==> config.mk <==
export PLATFORM = ihp-sg13g2
export DESIGN_NAME = memory_access_unit
export DESIGN_NICKNAME = d
export VERILOG_FILES = /design/src/rtl/memory_access_unit.sv
export SDC_FILE = /design/constraint.sdc
export NUM_CORES = 1
export LEC_CHECK = 0
export BUFFER_PORTS_ARGS = -buffer_cell sg13g2_buf_4
export CORE_ASPECT_RATIO = 0.8
export CORE_MARGIN = 20
export CORE_UTILIZATION = 48
export CTS_CLUSTER_SIZE = 8
export DETAILED_ROUTE_END_ITERATION = 6
export PLACE_DENSITY_LB_ADDON = 0.3
export SLEW_MARGIN = 25
export SYNTH_ARGS = -nofsm -noshare
export SYNTH_HDL_FRONTEND = slang
export SYNTH_SLANG_ARGS = --single-unit
==> constraint.sdc <==
create_clock -name clk -period 2.2 [get_ports clk]
set_clock_uncertainty 0.2 [all_clocks]
set_input_delay 0.33 -clock clk [delete_from_list [all_inputs] [get_ports clk]]
set_output_delay 0.33 -clock clk [all_outputs]
set_load 0.03 [all_outputs]
==> src/rtl/memory_access_unit.sv <==
// Memory-stage load/store unit: IDLE/REQ/DONE handshake with a req/ack data bus.
// Optional misalignment trap enabled by defining MEM_ACCESS_MISALIGN_CHECK_EN.
module memory_access_unit #(
   parameter int DATA_WIDTH = 32
) (
   input  logic                  clk,
   input  logic                  rst_n,
   input  logic [1:0]            ResultSrcM,
   input  logic                  MemWriteM,
   input  logic [DATA_WIDTH-1:0] ALUResultM,
   input  logic [DATA_WIDTH-1:0] WriteDataM,
   input  logic [2:0]            AddressingControlM,
   output logic                  StallM,
   output logic [DATA_WIDTH-1:0] ReadDataM,
   output logic                  MisalignM,
   output logic                  mem_req,
   output logic                  mem_we,
   output logic [DATA_WIDTH-1:0] mem_addr,
   output logic [DATA_WIDTH-1:0] mem_wdata,
   output logic [3:0]            mem_be,
   input  logic                  mem_ack,
   input  logic [DATA_WIDTH-1:0] mem_rdata
);

   typedef enum logic [1:0] {IDLE = 2'b00, REQ = 2'b01, DONE = 2'b10} state_t;

   state_t      state_q, state_d;
   logic        access_s, misalign_s, stall_s;
   logic        mem_req_q, mem_we_q, misalign_q;
   logic [31:0] mem_addr_q, mem_wdata_q, rdata_q;
   logic [3:0]  mem_be_q;
   logic [1:0]  addr_lo_q;
   logic [2:0]  f3_q;

   function automatic logic [3:0] calc_be(input logic [2:0] f3, input logic [1:0] a);
      case (f3[1:0])
         2'b00:   calc_be = 4'b0001 << a;
         2'b01:   calc_be = 4'b0011 << {a[1], 1'b0};
         default: calc_be = 4'b1111;
      endcase
   endfunction

   function automatic logic [31:0] rep_wdata(input logic [2:0] f3, input logic [31:0] wd);
      case (f3[1:0])
         2'b00:   rep_wdata = {4{wd[7:0]}};
         2'b01:   rep_wdata = {2{wd[15:0]}};
         default: rep_wdata = wd;
      endcase
   endfunction

   // Lane selection follows the low address bits; funct3[2] picks zero-extension.
   function automatic logic [31:0] load_ext(input logic [2:0] f3, input logic [1:0] a,
                                            input logic [31:0] w);
      logic [7:0]  b;
      logic [15:0] h;
      b = 8'(w >> {a, 3'b000});
      h = 16'(w >> {a[1], 4'b0000});
      case (f3[1:0])
         2'b00:   load_ext = f3[2] ? {24'h000000, b} : {{24{b[7]}}, b};
         2'b01:   load_ext = f3[2] ? {16'h0000, h} : {{16{h[15]}}, h};
         default: load_ext = w;
      endcase
   endfunction

   assign access_s = (ResultSrcM == 2'b01) || MemWriteM;

`ifdef MEM_ACCESS_MISALIGN_CHECK_EN
   assign misalign_s = ((AddressingControlM[1:0] == 2'b01) && ALUResultM[0]) ||
                       (AddressingControlM[1]   && (ALUResultM[1:0] != 2'b00));
`else
   assign misalign_s = 1'b0;
`endif

   // Next-state and stall decode.
   always_comb begin
      state_d = state_q;
      stall_s = 1'b0;
      case (state_q)
         IDLE: begin
            if (access_s) begin
               stall_s = 1'b1;
               state_d = misalign_s ? DONE : REQ;
            end else begin
               state_d = IDLE;
            end
         end
         REQ: begin
            stall_s = 1'b1;
            if (mem_ack) begin
               state_d = DONE;
            end else begin
               state_d = REQ;
            end
         end
         DONE:    state_d = IDLE;
         default: state_d = IDLE;
      endcase
   end

   // State, bus fields and load result registers.
   always_ff @(posedge clk or negedge rst_n) begin
      if (!rst_n) begin
         state_q     <= IDLE;
         mem_req_q   <= 1'b0;
         mem_we_q    <= 1'b0;
         mem_addr_q  <= 32'h0000_0000;
         mem_wdata_q <= 32'h0000_0000;
         mem_be_q    <= 4'b0000;
         addr_lo_q   <= 2'b00;
         f3_q        <= 3'b000;
         rdata_q     <= 32'h0000_0000;
         misalign_q  <= 1'b0;
      end else begin
         state_q    <= state_d;
         misalign_q <= (state_q == IDLE) && access_s && misalign_s;
         case (state_q)
            IDLE: begin
               if (access_s && !misalign_s) begin
                  mem_req_q   <= 1'b1;
                  mem_we_q    <= MemWriteM;
                  mem_addr_q  <= {ALUResultM[31:2], 2'b00};
                  mem_wdata_q <= rep_wdata(AddressingControlM, WriteDataM);
                  mem_be_q    <= calc_be(AddressingControlM, ALUResultM[1:0]);
                  addr_lo_q   <= ALUResultM[1:0];
                  f3_q        <= AddressingControlM;
               end
            end
            REQ: begin
               if (mem_ack) begin
                  mem_req_q <= 1'b0;
                  if (!mem_we_q) begin
                     rdata_q <= load_ext(f3_q, addr_lo_q, mem_rdata);
                  end
               end
            end
            default: mem_req_q <= 1'b0;
         endcase
      end
   end

   assign StallM    = stall_s;
   assign ReadDataM = rdata_q;
   assign MisalignM = misalign_q;
   assign mem_req   = mem_req_q;
   assign mem_we    = mem_we_q;
   assign mem_addr  = mem_addr_q;
   assign mem_wdata = mem_wdata_q;
   assign mem_be    = mem_be_q;

endmodule

Yosys cells after proc, flatten, opt, wreduce, memory -nomap -nowiden --
Cells that the tools add are included.
Word-level totals: flip-flop bits (word level) 107, output and inout port bits 104, word-level logic and storage cells 40
Operators by class: eq/ne operators 6, shift operators 4, mux-type cells 13, bitwise operators 1, reduce and logical (&&, ||, !) cells 7
Operators with widths (count):
- 32-bit case mux with 2 select lines | 2
- 32-bit two-way mux | 2
- 32-bit by 5-bit right shift with 16-bit output | 1
- 32-bit by 5-bit right shift with 8-bit output | 1
- 2-bit by 1-bit equality test with 1-bit output, second input constant | 4
- 4-bit case mux with 2 select lines | 1
- 2-bit zero test | 3
- 1-bit two-way mux | 4
- 2-bit inequality test, second input constant | 2
- 1-bit case mux with 2 select lines | 2
- 2-bit case mux with 2 select lines | 1
- 2-bit AND reduction | 2
- 1-bit by 2-bit << shifter with 4-bit output, first input constant | 1
- 2-bit by 2-bit << shifter with 4-bit output, first input constant | 1
- 3-bit AND reduction | 1
- 2-bit two-way mux | 1
- 1-bit logical OR | 1
- 1-bit inverter | 1

Logic depth before layout (Yosys ltp) --
Gate-level depths: netlist of run 1.
depth in word-level cells 4, mapped depth 7, depth with buffers taken out 4

Least setup slack after synthesis of run 1 --
No wires, ideal clock.
path kind input to output, from input port ResultSrcM[0], to output port StallM, data arrival time 986 ps, data required time 1670 ps, setup slack 684 ps, cell stages on the path 6, buffers on the path 3, cell sequence nor2b_1 -> o21ai_1 -> buf_2 -> buf_4 -> buf_2 -> nand2_1
Between the ends: longest elaborated chain between the ends 4
Ends and longest elaborated chain:
- from (decl) | line 8 | input logic [1:0] ResultSrcM,
- 2-bit by 1-bit equality test with 1-bit output | line 65 | assign access_s = (ResultSrcM == 2'b01) || MemWriteM;
- 1-bit logical OR | line 65
- 1-bit two-way mux | line 80 | if (access_s) begin
- 1-bit case mux with 2 select lines | line 78 | case (state_q)
- to (decl) | line 13 | output logic StallM,
No other way between the ends.

Worst setup path after layout of run 1 --
from input port mem_ack, to register rdata_q[6], in the netlist ReadDataM[6]
Between the ends: longest elaborated chain between the ends 1
Ends and longest elaborated chain:
- from (decl) | line 21 | input logic mem_ack,
- 3-bit AND reduction (no line)
- to (signal assigned) | line 132 | rdata_q <= load_ext(f3_q, addr_lo_q, mem_rdata);
- to (decl) | line 30 | logic [31:0] mem_addr_q, mem_wdata_q, rdata_q;
No other way between the ends. A chain may end at the register's enable or synchronous reset.

==> Flow_metrics.wiki, run 1 <==
{| class="wikitable"
! Metric !! Value
|-
| Metal3 wire length || 10700 um
|-
| Max_slew headroom || 0.902
|-
| Most used flip-flop cell after synthesis || sg13g2_dfrbpq_1
|-
| Outcome || finished with violations
|-
| Antenna diode instance count || 0
|-
| Fraction of final layout cells with drive strength greater than 1 || 0.310
|-
| Failing checks || fanout limit
|-
| Most numerous cell types in the synthesized netlist || 107 x sg13g2_dfrbpq_1, 54 x sg13g2_mux2_1, 53 x sg13g2_o21ai_1
|-
| CP required || 2160 ps
|-
| Initial core utilization || 0.493
|-
| Power per cell area || 708 nW/um^2
|-
| Setup repair after global routing missed its margin || false
|-
| First-pass GRT wire length || 33900 um
|-
| Number of sinks handled by clock tree synthesis || 107
|-
| Wire length on Metal4 || 377 um
|-
| Per-cell via count in the routed design || 5.89
|-
| Cell at the slowest stage of the critical path || sg13g2_dlygate4sd3_1
|-
| Kind of capture point of the worst setup path || flop
|-
| Nets || 841
|-
| Yosys warnings || 1
|-
| Pin slew with the least headroom to its limit || 244 ps
|-
| Max Buffers Root-to-Sink || 2
|-
| Drt wl/cell || 30.4 um
|-
| Worst EP arrival || 1900 ps
|-
| Slowest Stage Delay on Critical Path || 370 ps
|-
| Most frequently used cell type in the post-synthesis netlist || sg13g2_dfrbpq_1
|-
| Floorplan die area || 31900 sq um
|-
| Post-synthesis average cell area || 19.0 sq um
|-
| Min cycle time layout || 1940 ps
|-
| Number of iterations in the first detailed-routing pass || 4
|-
| Vias || 4350
|-
| Number of levels the H-tree was split into || 4
|-
| Gpl congestion || 0.608
|-
| Number of standard cells in the final layout excluding fillers || 739
|-
| Family of cells with the greatest summed delay on the critical path || buffers and inverters
|-
| Total clock buffers created by CTS || 17
|-
| Initial antenna violation count || 0
|-
| Clock Pin Slew Worst Setup and Hold Paths || 30 ps
|-
| Critical path peak fanout || 8
|-
| Core box area || 18600 sq um
|-
| DR DRC count || 0
|-
| VDD IR-drop max || 0.00547 V
|-
| Cell chosen for the clock root || sg13g2_buf_8
|-
| Synth area leaders || sg13g2_dfrbpq_1 57%, sg13g2_mux2_1 11%, sg13g2_o21ai_1 5.2%
|-
| P&R area growth vs syn || 42.7%
|-
| Pin count of the biggest net entering global routing || 17
|-
| Wire length on Metal2 || 11400 um
|-
| Total of flip-flops plus latches after synthesis || 107
|-
| Dpl cells || 711
|-
| Number of global-route vias before repair || 4694
|-
| GRT Resource Usage Total || 0.0947
|-
| Skew-Pair Late Insertion Delay || 290 ps
|-
| Leakage power summed over all cells || 0.469 uW
|-
| Mapped Cells || 483
|-
| Element type at the critical path start || input pin
|-
| Number of I/O pins || 209
|-
| Final number of hold-violating endpoints || 0
|-
| Pins over their fanout limit || 1
|-
| Filler instances || 820
|-
| CP Cell Sequence || dlygate4sd3_1, buf_4, nand3b_1, nor2_2, buf_1, buf_1, buf_1, nand3_1, o21ai_1
|-
| Final count of pins violating max slew || 0
|-
| Die Width || 195 um
|-
| Area share of the largest cell type after synthesis || 0.570
|-
| Distinct cell type count of the synthesized netlist || 26
|-
| FF-to-FF setup slack || 540 ps
|-
| Fin Setup TNS || 0 ps
|-
| Most used cell along the critical path || sg13g2_buf_1
|-
| Max-cap check violation count || 0
|-
| Number of setup violations in the final report || 0
|-
| Tap Count || 0
|-
| Crit path buffers/inverters || 5
|-
| Startpoint-to-endpoint class of the critical path || in2reg
|-
| Number of violations reported at the end of detailed-routing iteration 0 || 180
|-
| Die height || 164 um
|-
| Port Buffer Count || 205
|-
| Mapped Area || 9190 sq um
|-
| Routed Antenna Nets || 0
|-
| Tightest Hold Check Type || in2reg
|-
| Dominant cell type by area after synthesis || sg13g2_dfrbpq_1
|-
| Number of core rows || 32
|-
| Worst hold slack across all endpoints || 28.2 ps
|-
| Wirelength, routed || 22500 um
|-
| Post-route clock period utilization || 0.884
|-
| Aggregate global routing overflow || 0
|-
| Max Clk Rate || 514 MHz
|-
| Register area share after synthesis || 0.570
|-
| TritonCTS clock tree || done
|-
| Estimated wirelength of the detail-placed design || 18800 um
|}
## layout by cell type (no fill, tap or decap)
cell type             count
sg13g2_buf_4            205
sg13g2_dfrbpq_1         107
sg13g2_buf_1             59
sg13g2_mux2_1            54
sg13g2_o21ai_1           53
sg13g2_nand2_1           47
sg13g2_a21oi_1           29
sg13g2_inv_1             28
sg13g2_nor2b_1           26
sg13g2_nand3_1           23
sg13g2_nand3b_1          17
sg13g2_a22oi_1           17
sg13g2_buf_16            16
sg13g2_nand2b_1          12
sg13g2_nor2_1            11
sg13g2_a221oi_1           7
sg13g2_dlygate4sd3_1      6
sg13g2_nor2_2             4
sg13g2_nor3_1             3
sg13g2_or2_1              3
sg13g2_tielo              3
sg13g2_mux4_1             2
sg13g2_buf_2              2
sg13g2_and4_1             1
sg13g2_a21oi_2            1
sg13g2_or4_1              1
sg13g2_a21o_1             1
sg13g2_buf_8              1
## power by group
group	internal [uW]	switching (uW)	total (uW)
combinational	1590	1780	3360
clock	1090	541	1640
sequential	3890	403	4290
## area by class of cell
| class | instances | area [sq um] | area share |
|---|---|---|---|
| inverters | 23 | 125 | 0.00954 |
| tie cells | 3 | 21.8 | 0.00166 |
| repair buffers | 272 | 3520 | 0.268 |
| multi-input cells | 312 | 3430 | 0.262 |
| clock buffers | 17 | 749 | 0.0571 |
| flip-flops and latches | 107 | 5240 | 0.400 |
| clock inverters | 5 | 27.2 | 0.00207 |
## repair_timing
item	4_1_cts	5_1_grt
endpoints found under the setup margin	0	0
hold buffers	6	0
setup buffers	0	0
hold endpoints to repair	6	0
resized for setup	0	0
## state kept, by name (all words and copies together) (netlist names)
name,cells
ReadDataM,32
addr_lo_q,2
f3_q,3
mem_addr,30
mem_be,4
mem_req,1
mem_wdata,32
mem_we,1
state_q,2
## cell families (layout without fill, tap and decap cells)
kind of cell    Yosys count  in the layout  share of synthesized area
compound gates          108            108                      0.115
buf+inv                  63            317                     0.0555
simple gates            148            148                      0.143
mux                      56             56                      0.115
flops                   107            107                      0.570
other cells               1              3                   0.000790
## final timing paths
check / startpoint / to / depth (start not counted)
setup / recovery: mem_ack / ReadDataM[6] / 9
hold / removal: ALUResultM[13] / mem_addr[13] / 2
setup reg to reg: state_q[0] / ReadDataM[6] / 7
hold reg to reg: mem_wdata[20] / mem_wdata[20] / 2
max in group asynchronous: rst_n / mem_wdata[17] / 3
min in group asynchronous: rst_n / mem_addr[13] / 1
## metal layers
layer	part of all wire	GRT usage	vias to the layer above
Metal1	-	-	2257
Metal2	0.51	0.226	2017
Metal3	0.47	0.161	76
Metal4	0.017	0.000288	0
Metal5	0	0	-
## metrics by stage
step	utilization	cell area, sq um	power, uW	setup WS, ps
final	0.704	13100	9290	256
after global routing	0.704	13100	9670	185
after CTS	0.704	13100	9350	315
after detailed placement	0.657	12200	7680	438
after global placement	0.657	12200	7600	537
after floorplan	-	9200	6120	684
## worst register-to-register path, stage delays in order (launching register included)
cell and delay [ps]:
sg13g2_dfrbpq_1 220, sg13g2_nand3b_1 160, sg13g2_nor2_2 170, sg13g2_buf_1 200, sg13g2_buf_1 180, sg13g2_buf_1 190
sg13g2_nand3_1 140, sg13g2_o21ai_1 70
Power figures use the tool's default switching activity.
==> run 2: changes to the inputs <==
--- a/config.mk
+++ b/config.mk
@@ -6,13 +6,13 @@
 export NUM_CORES = 1
 export LEC_CHECK = 0
 export BUFFER_PORTS_ARGS = -buffer_cell sg13g2_buf_4
-export CORE_ASPECT_RATIO = 0.8
+export CORE_ASPECT_RATIO = 1.4
 export CORE_MARGIN = 20
 export CORE_UTILIZATION = 48
 export CTS_CLUSTER_SIZE = 8
 export DETAILED_ROUTE_END_ITERATION = 6
 export PLACE_DENSITY_LB_ADDON = 0.3
-export SLEW_MARGIN = 25
+export SLEW_MARGIN = 0
 export SYNTH_ARGS = -nofsm -noshare
 export SYNTH_HDL_FRONTEND = slang
 export SYNTH_SLANG_ARGS = --single-unit
==> Flow_metrics.wiki, run 2 (synthesis results as in run 1) <==
{| class="wikitable"
! Metric !! Value
|-
| Design Area, Final || 13200 sq um (was 13100 sq um)
|-
| Commonest cells after routing, fill and taps aside || 208 x sg13g2_buf_4, 107 x sg13g2_dfrbpq_1, 57 x sg13g2_buf_1 (was 205 x sg13g2_buf_4, 107 x sg13g2_dfrbpq_1, 59 x sg13g2_buf_1)
|-
| Clock Pin Slew Worst Setup and Hold Paths || 30 ps (about the same)
|-
| Number of levels the H-tree was split into || 4 (unchanged)
|-
| DR DRC count || 0 (unchanged)
|-
| Number of global-route vias before repair || 4551 (was 4694)
|-
| Max Buffers Root-to-Sink || 2 (unchanged)
|-
| Kind of capture point of the worst setup path || flop (unchanged)
|-
| Wirelength, routed || 22500 um (about the same)
|-
| Per-cell via count in the routed design || 5.91 (was 5.89)
|-
| Core box area || 18500 sq um (was 18600 sq um)
|-
| Filler instances || 803 (was 820)
|-
| Fin Setup TNS || 0 ps (unchanged)
|-
| Core utilization of the finished layout || 0.714 (was 0.704)
|-
| Initial antenna violation count || 0 (unchanged)
|-
| Initial core utilization || 0.496 (was 0.493)
|-
| P&R area growth vs syn || 44.0% (was 42.7%)
|-
| Number of setup violations in the final report || 0 (unchanged)
|-
| Floorplan die area || 32000 sq um (was 31900 sq um)
|-
| Pins over their fanout limit || 1 (unchanged)
|-
| Element type at the critical path start || input pin (unchanged)
|-
| Aggregate global routing overflow || 0 (unchanged)
|-
| CP required || 2170 ps (was 2160 ps)
|-
| Number of I/O pins || 209 (unchanged)
|-
| Number of core rows || 42 (was 32)
|-
| Vias || 4416 (was 4350)
|-
| Power per cell area || 704 nW/um^2 (was 708 nW/um^2)
|-
| Drt wl/cell || 30.2 um (was 30.4 um)
|-
| Number of violations reported at the end of detailed-routing iteration 0 || 332 (was 180)
|-
| Pin count of the biggest net entering global routing || 17 (unchanged)
|-
| Die Width || 157 um (was 195 um)
|-
| Fraction of final layout cells with drive strength greater than 1 || 0.319 (was 0.310)
|-
| Final count of pins violating max slew || 0 (unchanged)
|-
| Failing checks || fanout limit (unchanged)
|-
| Port Buffer Count || 205 (unchanged)
|-
| Tap Count || 0 (unchanged)
|-
| Total clock buffers created by CTS || 17 (unchanged)
|-
| Min cycle time layout || 1670 ps (was 1940 ps)
|-
| Max_slew headroom || 0.817 (was 0.902)
|-
| TritonCTS clock tree || done (unchanged)
|-
| Skew-Pair Late Insertion Delay || 290 ps (about the same)
|-
| Critical path peak fanout || 7 (was 8)
|-
| Max-cap check violation count || 0 (unchanged)
|-
| Max Clk Rate || 599 MHz (was 514 MHz)
|-
| VDD IR-drop max || 0.0120 V (was 0.00547 V)
|-
| Number of iterations in the first detailed-routing pass || 4 (unchanged)
|-
| Estimated wirelength of the detail-placed design || 19000 um (was 18800 um)
|-
| Outcome || finished with violations (unchanged)
|-
| First-pass GRT wire length || 33300 um (was 33900 um)
|-
| Setup repair after global routing missed its margin || false (unchanged)
|-
| Gpl congestion || 0.607 (was 0.608)
|-
| Final number of hold-violating endpoints || 0 (unchanged)
|-
| Worst EP arrival || 1640 ps (was 1900 ps)
|-
| Tightest Hold Check Type || in2reg (unchanged)
|-
| Routed Antenna Nets || 0 (unchanged)
|-
| Antenna diode instance count || 0 (unchanged)
|-
| Number of sinks handled by clock tree synthesis || 107 (unchanged)
|-
| Leading cell type in the layout, fill and taps excluded || sg13g2_buf_4 (unchanged)
|-
| Startpoint-to-endpoint class of the critical path || in2reg (unchanged)
|-
| Cell chosen for the clock root || sg13g2_buf_8 (unchanged)
|-
| GRT Resource Usage Total || 0.0945 (was 0.0947)
|-
| Worst hold slack across all endpoints || 26.1 ps (was 28.2 ps)
|-
| Pin slew with the least headroom to its limit || 459 ps (was 244 ps)
|-
| Dpl cell area || 12300 sq um (was 12200 sq um)
|-
| Leakage power summed over all cells || 0.459 uW (was 0.469 uW)
|-
| Die height || 204 um (was 164 um)
|-
| Post-route clock period utilization || 0.759 (was 0.884)
|-
| Nets || 849 (was 841)
|}
run 2: where the power goes:
| part | internal [uW] | switching (uW) |
|---|---|---|
| registers | 3890 | 384 |
| clock network | 1090 | 537 |
| logic | 1620 | 1790 |
run 2: metal layers:
metal	vias up	GRT usage	routed length, um
Metal5	-	0	0
Metal4	0	0.00323	881
Metal3	107	0.141	9670
Metal2	2029	0.245	12000
Metal1	2280	-	-
run 2: path summary, 6_finish.rpt:
path	to	slack [ps]	from	depth (start not counted)
worst min register to register	mem_wdata[9]	90	mem_wdata[9]	2
worst min-delay path	mem_addr[24]	30	ALUResultM[24]	2
worst max register to register	ReadDataM[12]	640	addr_lo_q[1]	6
max in group asynchronous	mem_addr[11]	1220	rst_n	3
worst max-delay path	ReadDataM[31]	530	mem_ack	9
min in group asynchronous	mem_addr[2]	50	rst_n	1
run 2: cell type report:
class,instances,area [sq um],share of cell area
tie,3,21.8,0.00165
clock buffer,17,749,0.0566
inverter,23,125,0.00946
clock inverter,5,27.2,0.00206
sequential,107,5240,0.396
timing repair buffer,280,3630,0.275
multi-input combinational,312,3430,0.259
run 2: critical path, stage by stage:
cell and delay (ps):
sg13g2_dlygate4sd3_1 350, sg13g2_buf_4 90, sg13g2_nand3b_1 130, sg13g2_or2_1 180, sg13g2_buf_1 140, sg13g2_buf_1 150
sg13g2_buf_1 130, sg13g2_nand2_1 60, sg13g2_nand3b_1 80
run 2: through the flow:
stage	worst slack (ps)	power [uW]	std cells
final	531	9320	747
after global routing	453	9700	747
after CTS	517	9380	746
after detailed placement	403	7730	718
after global placement	417	7650	718
after floorplan	684	6120	485
run 2: repair_timing:
action / in CTS / in global routing
hold buffers: 6 / 1
hold endpoints to repair: 7 / 1
setup buffers: 0 / 0
resized for setup: 0 / 0
